## config.mk

```make
export PLATFORM = asap7
export DESIGN_NAME = pipe_hazard_ctrl
export DESIGN_NICKNAME = d
export VERILOG_FILES = /design/src/rtl/pipe_ctrl_pkg.sv /design/src/rtl/hz_sat_counter.sv /design/src/rtl/pipe_hazard_ctrl.sv
export SDC_FILE = /design/constraint.sdc
export NUM_CORES = 1
export LEC_CHECK = 0
export ABC_AREA = 1
export BUFFER_PORTS_ARGS = -buffer_cell BUFx2_ASAP7_75t_R
export CAP_MARGIN = 20
export CORE_ASPECT_RATIO = 0.9
export CORE_MARGIN = 1
export CORE_UTILIZATION = 40
export CORNER = BC
export DETAILED_ROUTE_END_ITERATION = 8
export PLACE_DENSITY_LB_ADDON = 0.12
export SYNTH_ARGS = -nofsm -noshare
export SYNTH_HDL_FRONTEND = slang
export SYNTH_SLANG_ARGS = --single-unit
```

## constraint.sdc

```tcl
# times in ps, capacitances in fF
create_clock -name clk_i -period 350 [get_ports clk_i]
set_input_delay 87.5 -clock clk_i [delete_from_list [all_inputs] [get_ports clk_i]]
set_output_delay 87.5 -clock clk_i [all_outputs]
set_load 10 [all_outputs]
```

## src/rtl/pipe_ctrl_pkg.sv

```systemverilog
`default_nettype none
// ============================================================================
// pipe_ctrl_pkg
// Shared types and helpers for the five-stage pipeline hazard controller.
// Revision: 1.0
// ============================================================================
package pipe_ctrl_pkg;

    localparam int CNT_W_DEFAULT = 16;

    typedef enum logic [1:0] {
        FWD_REGF  = 2'b00,
        FWD_EXMEM = 2'b10,
        FWD_MEMWB = 2'b01,
        FWD_RET   = 2'b11
    } fwd_sel_e;

    typedef enum logic [0:0] {
        ST_RUN    = 1'b0,
        ST_FROZEN = 1'b1
    } state_e;

    typedef struct packed {
        logic [4:0] rd;
        logic       we;
        logic       load;
    } sb_entry_t;

    // $0 is hardwired, so a write to it never creates a dependency.
    function automatic logic sb_match(input sb_entry_t e, input logic [4:0] r, input logic use_r);
        return use_r && e.we && (e.rd != 5'd0) && (e.rd == r);
    endfunction

    function automatic fwd_sel_e fwd_pick(input sb_entry_t mem, input sb_entry_t wb,
                                          input sb_entry_t ret, input logic [4:0] r,
                                          input logic use_r);
        if (sb_match(mem, r, use_r))      return FWD_EXMEM;
        else if (sb_match(wb, r, use_r))  return FWD_MEMWB;
        else if (sb_match(ret, r, use_r)) return FWD_RET;
        else                              return FWD_REGF;
    endfunction

endpackage
`default_nettype wire

```

## src/rtl/hz_sat_counter.sv

```systemverilog
`default_nettype none
// ============================================================================
// hz_sat_counter
// Event counter that increments on enable and sticks at all-ones.
// Revision: 1.0
// ============================================================================
module hz_sat_counter #(
    parameter int WIDTH = 16
) (
    input  logic             clk_i,
    input  logic             rst_n,
    input  logic             en_i,
    output logic [WIDTH-1:0] cnt_o
);

    localparam logic [WIDTH-1:0] c_ONE = {{(WIDTH-1){1'b0}}, 1'b1};

    logic [WIDTH-1:0] r_cnt;

    always_ff @(posedge clk_i or negedge rst_n) begin
        if (!rst_n) begin
            r_cnt <= '0;
        end else if (en_i && (r_cnt != '1)) begin
            r_cnt <= r_cnt + c_ONE;
        end
    end

    assign cnt_o = r_cnt;

endmodule
`default_nettype wire

```

## src/rtl/pipe_hazard_ctrl.sv

```systemverilog
`default_nettype none
// ============================================================================
// pipe_hazard_ctrl
// Stall/flush/freeze sequencing and EX forwarding selects for a 5-stage MIPS.
// Revision: 1.0
// ============================================================================
module pipe_hazard_ctrl
    import pipe_ctrl_pkg::*;
#(
    parameter int CNT_W = CNT_W_DEFAULT
) (
    input  logic             clk_i,
    input  logic             rst_n,
    input  logic [4:0]       id_rs_i,
    input  logic [4:0]       id_rt_i,
    input  logic             id_use_rs_i,
    input  logic             id_use_rt_i,
    input  logic [4:0]       id_rd_i,
    input  logic             id_regwrite_i,
    input  logic             id_memread_i,
    input  logic             ex_redirect_i,
    input  logic             mem_busy_i,
    output logic             pc_we_o,
    output logic             ifid_we_o,
    output logic             ifid_flush_o,
    output logic             idex_bubble_o,
    output logic             exmem_we_o,
    output logic             memwb_we_o,
    output logic [1:0]       fwd_a_o,
    output logic [1:0]       fwd_b_o,
    output logic [CNT_W-1:0] stall_cnt_o,
    output logic [CNT_W-1:0] flush_cnt_o
);

    state_e    r_state;
    state_e    w_state_nxt;
    sb_entry_t r_ex, r_mem, r_wb, r_ret;
    logic [4:0] r_ex_rs, r_ex_rt;
    logic       r_ex_use_rs, r_ex_use_rt;

    logic w_frozen, w_redirect, w_load_use, w_stall;
    logic w_unused_ret_load;

    always_comb begin
        w_state_nxt = r_state;
        case (r_state)
            ST_RUN:    if (mem_busy_i)  w_state_nxt = ST_FROZEN;
            ST_FROZEN: if (!mem_busy_i) w_state_nxt = ST_RUN;
            default:   w_state_nxt = ST_RUN;
        endcase
    end

    // Gating with rst_n makes the outputs show reset values while reset is held,
    // even if mem_busy_i or ex_redirect_i are still asserted.
    assign w_frozen   = rst_n & (w_state_nxt == ST_FROZEN);
    assign w_redirect = rst_n & ~w_frozen & ex_redirect_i;
    assign w_load_use = rst_n & r_ex.load &
                        (sb_match(r_ex, id_rs_i, id_use_rs_i) | sb_match(r_ex, id_rt_i, id_use_rt_i));
    assign w_stall    = w_load_use & ~w_frozen & ~w_redirect;

    assign pc_we_o       = ~w_frozen & ~w_stall;
    assign ifid_we_o     = ~w_frozen & ~w_stall;
    assign ifid_flush_o  = w_redirect;
    assign idex_bubble_o = w_redirect | w_stall;
    assign exmem_we_o    = ~w_frozen;
    assign memwb_we_o    = ~w_frozen;

    always_ff @(posedge clk_i or negedge rst_n) begin
        if (!rst_n) begin
            r_state     <= ST_RUN;
            r_ex        <= '0;
            r_mem       <= '0;
            r_wb        <= '0;
            r_ret       <= '0;
            r_ex_rs     <= 5'd0;
            r_ex_rt     <= 5'd0;
            r_ex_use_rs <= 1'b0;
            r_ex_use_rt <= 1'b0;
        end else begin
            r_state <= w_state_nxt;
            if (!w_frozen) begin
                r_ret <= r_wb;
                r_wb  <= r_mem;
                r_mem <= r_ex;
                if (idex_bubble_o) begin
                    r_ex        <= '0;
                    r_ex_rs     <= 5'd0;
                    r_ex_rt     <= 5'd0;
                    r_ex_use_rs <= 1'b0;
                    r_ex_use_rt <= 1'b0;
                end else begin
                    r_ex        <= '{rd: id_rd_i, we: id_regwrite_i, load: id_memread_i};
                    r_ex_rs     <= id_rs_i;
                    r_ex_rt     <= id_rt_i;
                    r_ex_use_rs <= id_use_rs_i;
                    r_ex_use_rt <= id_use_rt_i;
                end
            end
        end
    end

    assign fwd_a_o = fwd_pick(r_mem, r_wb, r_ret, r_ex_rs, r_ex_use_rs);
    assign fwd_b_o = fwd_pick(r_mem, r_wb, r_ret, r_ex_rt, r_ex_use_rt);

    // The retired slot's load flag has no consumer; it is kept for slot symmetry.
    assign w_unused_ret_load = r_ret.load;

    hz_sat_counter #(.WIDTH(CNT_W)) u_stall_cnt (
        .clk_i (clk_i),
        .rst_n (rst_n),
        .en_i  (w_stall),
        .cnt_o (stall_cnt_o)
    );

    hz_sat_counter #(.WIDTH(CNT_W)) u_flush_cnt (
        .clk_i (clk_i),
        .rst_n (rst_n),
        .en_i  (w_redirect),
        .cnt_o (flush_cnt_o)
    );

endmodule
`default_nettype wire

```

-- Word level (Yosys, flattened, before mapping)
Cells that the tools add are included.
- eq/ne operators: 10
- bitwise gates (word level): 13
- $add $sub $neg: 2
- multiplexer cells: 12
- reductions and logical operators: 30
- operators by type and width (operator ; number):
    $eq 5x5->1 ; 8
    $add 16x1->16 const B ; 2
    $ne 16x16->1 const B ; 2
    $logic_and 1x1->1 ; 26
    $reduce_bool 5->1 ; 4
    $mux 2 ; 6
    $mux 5 ; 2
    $and 1x1->1 ; 8
    $mux 7 ; 1
    $mux 1 ; 3
    $not 1->1 ; 3
    $or 1x1->1 ; 2
- output and inout port bits: 42
- input bits: 23
- word-level logic and storage cells: 82
- register bits: 69

-- Longest topological paths before layout
Gate-level depths: netlist (run 1).
- depth in word-level cells: 9
- depth in mapped cells: 11
- mapped depth without buffers: 10

-- By module
A second synthesis (run 1) with hierarchy kept.
- cells, all modules: 529
- area total of the unflattened synthesis: 71.267 um^2
- modules (own cells, without submodules) (module ; instances ; area an instance (um^2) ; cells each ; sequential area each (um^2)):
    pipe_hazard_ctrl ; 1 ; 37.937 ; 281 ; 14.026
    hz_sat_counter ; 2 ; 16.665 ; 124 ; 6.065

-- Least setup slack after synthesis (run 1)
OpenSTA, ideal clock, no wires.
- path type: input-to-output
- start point: input rst_n
- end point: output pc_we_o
- path slack: 33.1 ps
- data required time: 262.5 ps
- arrival: 229.4 ps
- stages: 7
- path buffers: 1
- cells stage by stage: INVx2 > NOR2x1 > AND3x1 > OAI21x1 > AOI21x1 > NOR2x1 > BUFx2
- word-level cells in the longest chain between the ends: 8
- elaborated cells on any way between the ends: 11
- classes of those cells: 11 x bitwise
- ends and longest elaborated chain (element ; RTL line ; source):
    start, declared ; pipe_hazard_ctrl.sv:13 ; input logic rst_n,
    $and 1x1->1 ; pipe_hazard_ctrl.sv:55 ; assign w_frozen = rst_n & (w_state_nxt == ST_FROZEN);
    $not 1->1 ; -- ;
    $and 1x1->1 (2 in series) ; pipe_hazard_ctrl.sv:56 ; assign w_redirect = rst_n & ~w_frozen & ex_redirect_i;
    $not 1->1 ; pipe_hazard_ctrl.sv:59 ; assign w_stall = w_load_use & ~w_frozen & ~w_redirect;
    $and 1x1->1 ; pipe_hazard_ctrl.sv:59 ;
    $not 1->1 ; -- ;
    $and 1x1->1 * ; -- ;
    end, declared ; pipe_hazard_ctrl.sv:23 ; output logic pc_we_o,
Every way passes the cells marked *; elsewhere a longest branch is shown, timed or not.

-- Final worst setup path (run 1)
- start point: register r_ex[2] (netlist name)
- end point: output pc_we_o
- word-level cells in the longest chain between the ends: 9
- elaborated cells on any way between the ends: 13
- classes of those cells: 2 x eq/ne; 6 x bitwise; 5 x reduce/logical
- ends and longest elaborated chain (element ; RTL line ; source):
    start, declared ; pipe_hazard_ctrl.sv:37 ; sb_entry_t r_ex, r_mem, r_wb, r_ret;
    start signal, assigned ; pipe_hazard_ctrl.sv:92 ; r_ex <= '{rd: id_rd_i, we: id_regwrite_i, load: id_memread_i};
    $reduce_bool 5->1 ; pipe_ctrl_pkg.sv:31 ; return use_r && e.we && (e.rd != 5'd0) && (e.rd == r);
    $logic_and 1x1->1 (2 in series) ; pipe_ctrl_pkg.sv:31 ;
    $or 1x1->1 * ; pipe_hazard_ctrl.sv:58 ; (sb_match(r_ex, id_rs_i, id_use_rs_i) | sb_match(r_ex, id_rt_i, id_use_rt_i));
    $and 1x1->1 * ; pipe_hazard_ctrl.sv:57 ; assign w_load_use = rst_n & r_ex.load &
    $and 1x1->1 * (2 in series) ; pipe_hazard_ctrl.sv:59 ;
    $not 1->1 * ; pipe_hazard_ctrl.sv:61 ; assign pc_we_o = ~w_frozen & ~w_stall;
    $and 1x1->1 * ; pipe_hazard_ctrl.sv:61 ;
Marks and branches as above.

==> flow_metrics.tcl, run 1 <==
set metrics [dict create \
    status "finished clean" \
    clk_latency_ps 47 \
    chipWidth_um 15.9 \
    gr-total-overflow 0 \
    coreArea_sq_um 172 \
    wl_m4_um 89 \
    worst_pin_slew_ps 116 \
    rows 46 \
    dp.cells 704 \
    path_class "reg -> out" \
    ys_ff_latch 69 \
    drt-total-wl_mm 1.31 \
    slowest_delay_ps 70 \
    layout-area-overhead-vs-synth_pct 15.6 \
    cp_top_family "flip-flops" \
    path_buf_inv 1 \
    floorplan.initialDensity_pct 40.5 \
    cts.sinks 69 \
    cpMaxStageDelayCell "DFFASRHQNx1" \
    worstPathArrival_ps 245 \
    chipHeight_um 14.5 \
    rsz0062_at_grt "false" \
    grtUsageTotal_pct 7.31 \
    cp_data_required_time_ps 263 \
    drt_iter0_drc 85 \
    pin_count 65 \
    synth_top_cells_by_count "NAND2x1 (87), DFFASRHQNx1 (69), INVx1 (67), NOR2x1 (40), XOR2x2 (37)" \
    cts_tree "built" \
    leakagePower_nw 42.2 \
    async_reset_ff_share_pct 100 \
    syn_area_sq_um 69.9 \
    hpwl_mm 1.01 \
    startpoint_type "register" \
    cts_hold_buffers 0 \
    clk_path_buf_depth 2 \
    synth_area_per_cell_sq_um 0.141 \
    path_clk_slew_ps 18 \
    synthCells 494 \
    remaining_drc_errors 0 \
    yosysMostFrequentCell "NAND2x1" \
    postRouteAntennaNets 0 \
    crit_fanout 6 \
    fin_setup_tns_ps 0 \
    yosysUniqueCellTypes 33 \
    num_vias 4440 \
    grt_max_degree 73 \
    vdd_drop_max_uv 3160 \
    gp_congestion 0.526 \
    yosysSeqAreaShare_pct 37.4 \
    post-place-ws_ps 35.1 \
    ctsResizeCount 0 \
    p_per_area_nw_per_um2 10800 \
    synth_area_leaders "DFFASRHQNx1 (37%), NAND2x1 (11%), XOR2x2 (8.5%)" \
    timing.fmax_ghz 3.01 \
    slew_headroom_pct 63.8 \
    port_buffers 64 \
    cts_setup_buffers 0 \
    final.min_clock_period_ps 332 \
    cap_violations 0 \
    cts_buffers 9 \
    ys.flop_type "DFFASRHQNx1" \
    cts_root_buf "BUFx4" \
    cp-end-kind "primary output" \
    antenna_cells 0 \
    routed_via_density 6.17 \
    setup_ws_ps 18.0 \
    layout-drive-gt1-share_pct 29.9 \
    grt_pass1_vias 4287 \
    cp_cell_sequence "XOR2x1 -> AND2x2 -> NAND3x1 -> AOI21x1 -> NOR2x1 -> BUFx2" \
    yosysWarnings 1 \
    nNetsFinal 646 \
    drt-m2-wl_um 570 \
    min_path_type "reg -> reg" \
    netlist.area_leader.share_pct 37.4 \
    timing.final.hold_violations 0 \
    firstDrtPassIters 4 \
    yosys.area.top_type "DFFASRHQNx1" \
    routed-wl-m3_um 610 \
    grt_first_pass_wirelength_mm 2.13 \
    finalNonFillerCells 720 \
    fin_crit_sh_pct 94.9 \
    setup_viol 0 \
    htreeDepth 3 \
    wl_per_cell_um 1.83 \
    die-area_sq_um 232 \
    maxSlewViolCount 0 \
    fin_skew_ps 2.87 \
    n_fill_cell 944 \
    final_core_util_pct 46.9 \
]
## flip-flops by register name (all words and copies together) (netlist names)
| name | count |
|---|---|
| r_ex | 7 |
| r_ex_rs | 5 |
| r_ex_rt | 5 |
| r_ex_use_rs | 1 |
| r_ex_use_rt | 1 |
| r_mem | 6 |
| r_ret | 6 |
| r_wb | 6 |
| u_flush_cnt.cnt_o | 16 |
| u_stall_cnt.cnt_o | 16 |
## logic make-up after synthesis
logic type / Yosys count / share of synthesized area [%]
other: 1 / 0.0626
and+or+nand+nor: 211 / 31.5
DFF: 69 / 37.4
AOI/OAI and AO/OA: 79 / 13.5
xor gates and xnor gates: 43 / 9.91
buffers and inverters: 91 / 7.62
## per-layer routing
layer  GRT usage, %  share of wire (%)  vias up
M1                -                  -     1737
M2             17.9                 43     2471
M3             13.3                 46      189
M4             2.13                6.8       43
M5             2.68                3.3        0
M6                0                  0        0
M7                0                  0        -
## through the flow
| stage | instance area (sq um) | hold slack [ps] | total power [mW] |
|---|---|---|---|
| 2_1_floorplan | 72.9 | 37.1 | 0.559 |
| 3_3_place_gp | 78.6 | 39.1 | 0.609 |
| 3_5_place_dp | 78.6 | 38.7 | 0.611 |
| 4_1_cts | 80.8 | 39.6 | 0.877 |
| 5_1_grt | 80.8 | 40.9 | 0.900 |
| 6_report | 80.8 | 39.7 | 0.870 |
## placed cells by master, fill, tap and decap left out, types with 3 or more instances in the layout
| cell | count |
|---|---|
| BUFx2 | 65 |
| TIEHIx1 | 69 |
| BUFx4 | 9 |
| OAI21x1 | 7 |
| NAND3x1 | 6 |
| BUFx3 | 5 |
| OA21x2 | 5 |
| OR2x2 | 3 |
| AOI21x1 | 22 |
| AO21x1 | 16 |
| XOR2x2 | 37 |
| OR4x1 | 7 |
| OA211x2 | 3 |
| AOI22x1 | 3 |
| NOR3x1 | 6 |
| NAND2x1 | 87 |
| NAND2x2 | 25 |
| AND3x1 | 12 |
| INVx2 | 4 |
| AND2x2 | 11 |
| DFFASRHQNx1 | 69 |
| XNOR2x2 | 4 |
| INVx1 | 67 |
| OAI22x1 | 19 |
| NOR2x2 | 7 |
| NOR2x1 | 40 |
| BUFx12 | 4 |
## final timing paths
check                                          start                   end  cells past startpoint  slack [ps]
worst max register to register  u_stall_cnt.cnt_o[0]  u_stall_cnt.cnt_o[6]                      8          99
worst max-delay path                         r_ex[2]               pc_we_o                      6          18
min in group asynchronous                      rst_n               r_ex[0]                      2          62
worst min register to register               r_ex[0]               r_ex[0]                      1          40
worst min-delay path                         r_ex[0]               r_ex[0]                      1          40
max in group asynchronous                      rst_n            r_ex_rs[1]                      2         253
## layout make-up
| class | count | area (sq um) | share of cell area, % |
|---|---|---|---|
| clock inverters | 1 | 0.0729 | 0.0902 |
| well taps | 92 | 2.68 | 3.32 |
| tie cells | 69 | 3.02 | 3.74 |
| multi-input cells | 333 | 38.4 | 47.5 |
| inverters | 71 | 3.16 | 3.92 |
| repair buffers | 70 | 5.25 | 6.50 |
| clock buffers | 15 | 2.10 | 2.60 |
| flip-flops and latches | 69 | 26.2 | 32.4 |
## where the power goes
group / switching (mW) / internal (mW)
registers: 0.0468 / 0.262
logic: 0.182 / 0.112
clock network: 0.111 / 0.156
total: 0.340 / 0.530
(Power assumes the default switching activity.)
==> run 2, diff against run 1 <==
Settings changed: CAP_MARGIN 20 to not set, RECOVER_POWER set to 25.
==> run 2 against run 1 <==
Sequential power hardly changed. Combinational power about the same. Via count about the same. Global-route usage is the same. Critical path type unchanged. Register-to-register slack about the same. Fmax hardly changed. Cell count unchanged. First-iteration DRC count up 7.1%. Clock power hardly changed. Critical path depth stayed put. Design area is essentially flat.
==> flow_metrics.tcl, run 2 (same netlist as run 1, synthesis figures left out) <==
set metrics [dict create \
    cts_root_buf "BUFx4" \
    finalPower_uw 870 \
    clk_path_buf_depth 2 \
    htreeDepth 3 \
    grt_first_pass_wirelength_mm 2.13 \
    reg2reg_to "u_stall_cnt.cnt_o[6]" \
    cts_hold_buffers 0 \
    leakagePower_nw 42.1 \
    drt_iter0_drc 91 \
    drt-total-wl_mm 1.32 \
    crit_fanout 6 \
    port_buffers 64 \
    grt_pass1_vias 4287 \
    setup_ws_ps 18.0 \
    rows 46 \
    coreArea_sq_um 172 \
    layout-drive-gt1-share_pct 29.9 \
    path_class "reg -> out" \
    worstHoldStart "r_ex[0]" \
    status "finished clean" \
    remaining_drc_errors 0 \
    grt_max_degree 73 \
    layout_common_cells "NAND2x1 (87), DFFASRHQNx1 (69), TIEHIx1 (69)" \
    min_path_type "reg -> reg" \
    nNetsFinal 646 \
    vdd_drop_max_uv 3160 \
    ff2ff_setup_slack_ps 99 \
    hpwl_mm 1.01 \
    chipHeight_um 14.5 \
    whs_path_depth 1 \
    pin_count 65 \
    routed_via_density 6.16 \
    antenna_cells 0 \
    num_vias 4438 \
    final.min_clock_period_ps 332 \
    path_clk_slew_ps 18 \
    layout-area-overhead-vs-synth_pct 15.5 \
    grtUsageTotal_pct 7.31 \
    floorplan.initialDensity_pct 40.5 \
    startpoint_type "register" \
    cap_violations 0 \
    wl_per_cell_um 1.83 \
    firstDrtPassIters 4 \
    clk_latency_ps 47 \
    cts.sinks 69 \
    die-area_sq_um 232 \
    reg2reg_from "u_stall_cnt.cnt_o[0]" \
    timing.final.hold_violations 0 \
    cts_tree "built" \
    fin_setup_tns_ps 0 \
    fin_crit_sh_pct 94.9 \
    cp-end-kind "primary output" \
    p_per_area_nw_per_um2 10800 \
    cts_buffers 9 \
    rr_worst_depth 8 \
    gp_congestion 0.526 \
    ctsResizeCount 0 \
    post-place-ws_ps 35.1 \
    postRouteAntennaNets 0 \
    n_fill_cell 944 \
    layout_commonest_cell "NAND2x1" \
    slew_headroom_pct 24.0 \
    chipWidth_um 15.9 \
    rsz0062_at_grt "false" \
    setup_viol 0 \
    timing.fmax_ghz 3.01 \
    cp_data_required_time_ps 263 \
    fin_skew_ps 2.91 \
    maxSlewViolCount 0 \
    whs_ps 39.8 \
    worstPathArrival_ps 245 \
    gr-total-overflow 0 \
    min_to "r_ex[0]" \
    worst_pin_slew_ps 243 \
    cts_setup_buffers 0 \
]
-- run 2: worst max-delay path by stage --
stage | start | endpoint | depth (start not counted)
floorplan | rst_n | pc_we_o | 7
global placement | rst_n | ifid_we_o | 8
detailed placement | rst_n | pc_we_o | 8
CTS | r_ex[2] | pc_we_o | 8
global route | r_ex[2] | pc_we_o | 8
finish | r_ex[2] | pc_we_o | 6
-- run 2: metal layers --
metal	wire length [um]	global-route usage (%)	vias to the layer above
M7	0	0	-
M4	89	2.13	42
M6	0	0	0
M3	613	13.3	182
M5	44	2.68	0
M1	-	-	1737
M2	568	17.9	2477
-- run 2: power by group --
part           switching [mW]  internal (mW)
registers              0.0469          0.263
clock network           0.111          0.156
logic                   0.182          0.112
-- run 2: stage by stage --
| step | cells | util (%) | instance area (sq um) |
|---|---|---|---|
| after floorplan | 562 | - | 72.9 |
| after global placement | 704 | 45.6 | 78.6 |
| after detailed placement | 704 | 45.6 | 78.6 |
| after CTS | 720 | 46.9 | 80.8 |
| after global routing | 720 | 46.8 | 80.7 |
| final | 720 | 46.8 | 80.7 |
-- run 2: layout make-up --
type	instances	area, sq um	area share (%)
inverters	71	3.16	3.92
flip-flops and latches	69	26.2	32.4
tie cells	69	3.02	3.74
repair buffers	70	5.18	6.41
clock inverters	1	0.0729	0.0903
clock buffers	15	2.10	2.60
multi-input cells	333	38.4	47.5
well taps	92	2.68	3.32
-- run 2: critical path, stage by stage, from the launching register on --
cell and delay, ps:
DFFASRHQNx1 70, XOR2x1 28, AND2x2 20, NAND3x1 12, AOI21x1 18, NOR2x1 15, BUFx2 29
==> run 3, diff against run 2 <==
Settings changed: CORE_UTILIZATION 40 to 35.
Clock period 350 ps to 400 ps, I/O delays scaled along.
==> run 3 against run 2 <==
Combinational power down 13%. Clock-buffer cell count down 3. Global-route usage down 0.85 points. Largest cell class unchanged.
==> flow_metrics.tcl, run 3 (same netlist as run 1, synthesis figures left out) <==
set metrics [dict create \
    p_per_area_nw_per_um2 9120 \
    fin_crit_sh_pct 86.2 \
    port_buffers 64 \
    cts_tree "built" \
    status "finished clean" \
    slew_headroom_pct 25.8 \
    layout_common_cells "NAND2x1 (87), DFFASRHQNx1 (69), TIEHIx1 (69)" \
    finalNonFillerCells 726 \
    n_fill_cell 1039 \
    setup_viol 0 \
    startpoint_type "register" \
    chipWidth_um 16.9 \
    crit_fanout 6 \
    min_path_type "reg -> reg" \
    cts_buffers 9 \
    die-area_sq_um 260 \
    clk_path_buf_depth 2 \
    nNetsFinal 646 \
    drt-total-wl_mm 1.33 \
    chipHeight_um 15.4 \
    grt_pass1_vias 4197 \
    path_clk_slew_ps 18 \
    fin_skew_ps 3.17 \
    layout-area-overhead-vs-synth_pct 15.4 \
    grt_max_degree 73 \
    cts_hold_buffers 0 \
    timing.final.hold_violations 0 \
    layout_commonest_cell "NAND2x1" \
    finalPower_uw 735 \
    rr_worst_depth 10 \
    rsz0062_at_grt "false" \
    worstPathArrival_ps 245 \
    cp_data_required_time_ps 300 \
    clk_latency_ps 48 \
    drt_iter0_drc 105 \
    gr-total-overflow 0 \
    htreeDepth 3 \
    cts_root_buf "BUFx4" \
    layout-drive-gt1-share_pct 29.9 \
    pin_count 65 \
    maxSlewViolCount 0 \
    ctsResizeCount 0 \
    routed_via_density 6.16 \
    coreArea_sq_um 196 \
    whs_path_depth 1 \
    vdd_drop_max_uv 2430 \
    worst_pin_slew_ps 237 \
    postRouteAntennaNets 0 \
    cts_setup_buffers 0 \
    slowest_delay_ps 70 \
    cpMaxStageDelayCell "DFFASRHQNx1" \
    timing.fmax_ghz 2.90 \
    grtUsageTotal_pct 6.46 \
    antenna_cells 0 \
    path_class "reg -> out" \
    firstDrtPassIters 4 \
    cap_violations 0 \
    gp_congestion 0.539 \
    cp-end-kind "primary output" \
    cp_cell_sequence "NOR2x2 -> NOR2x2 -> NAND2x2 -> NOR2x2 -> NAND2x1 -> AOI21x1 -> NOR2x1 -> BUFx2" \
    remaining_drc_errors 0 \
    final.min_clock_period_ps 345 \
    hpwl_mm 1.01 \
    leakagePower_nw 41.9 \
    dp.cells 710 \
    cts.sinks 69 \
    fin_setup_tns_ps 0 \
    rows 49 \
    floorplan.initialDensity_pct 35.6 \
    wl_per_cell_um 1.83 \
    cpMostUsedCell "NOR2x2" \
    num_vias 4469 \
    grt_first_pass_wirelength_mm 2.13 \
]
[run 3: per-stage QoR]
step	utilization [%]	hold WS, ps	worst slack, ps	instance area, sq um
finish	41.0	39.0	55.4	80.6
global route	41.0	40.6	42.1	80.6
floorplan	-	37.1	58.1	72.9
CTS	41.1	39.1	53.0	80.7
detailed placement	40.1	38.9	54.8	78.8
global placement	40.1	38.6	55.7	78.8
[run 3: where the power goes]
group / leakage [nW] / internal [mW] / switching, mW
clock: 1.54 / 0.104 / 0.103
sequential: 7.65 / 0.230 / 0.0411
combinational: 32.7 / 0.0976 / 0.159
[run 3: cell type report]
cell class              count  area, sq um  area share [%]
multi-input cells         333         38.4            47.6
flip-flops and latches     69         26.2            32.4
repair buffers             70         5.18            6.42
inverters                  71         3.16            3.92
tie cells                  69         3.02            3.74
well taps                  98         2.86            3.54
clock buffers              12         1.56            1.93
clock inverters             4        0.335           0.416
[run 3: path summary, 6_finish.rpt]
kind / end / start / slack (ps)
max reg2reg: u_stall_cnt.cnt_o[8] / r_ex[2] / 129
min in group asynchronous: r_wb[3] / rst_n / 120
max: pc_we_o / r_ex[2] / 55
min: u_flush_cnt.cnt_o[2] / u_flush_cnt.cnt_o[2] / 39
max in group asynchronous: u_flush_cnt.cnt_o[11] / rst_n / 237
min reg2reg: u_flush_cnt.cnt_o[2] / u_flush_cnt.cnt_o[2] / 39
[run 3: worst max-delay path, delay by kind of cell, from the launching register on]
family	cells	cell delay, ps
flops	1	70
buf+inv	1	28
simple gates	6	72
compound gates	1	21
[run 3: layer usage]
metal	track usage [%]	wire length, um	vias to the layer above
M7	0	0	-
M6	0	0	0
M5	2.31	44	0
M4	2.09	100	42
M3	11.5	588	195
M2	16.0	596	2495
M1	-	-	1737
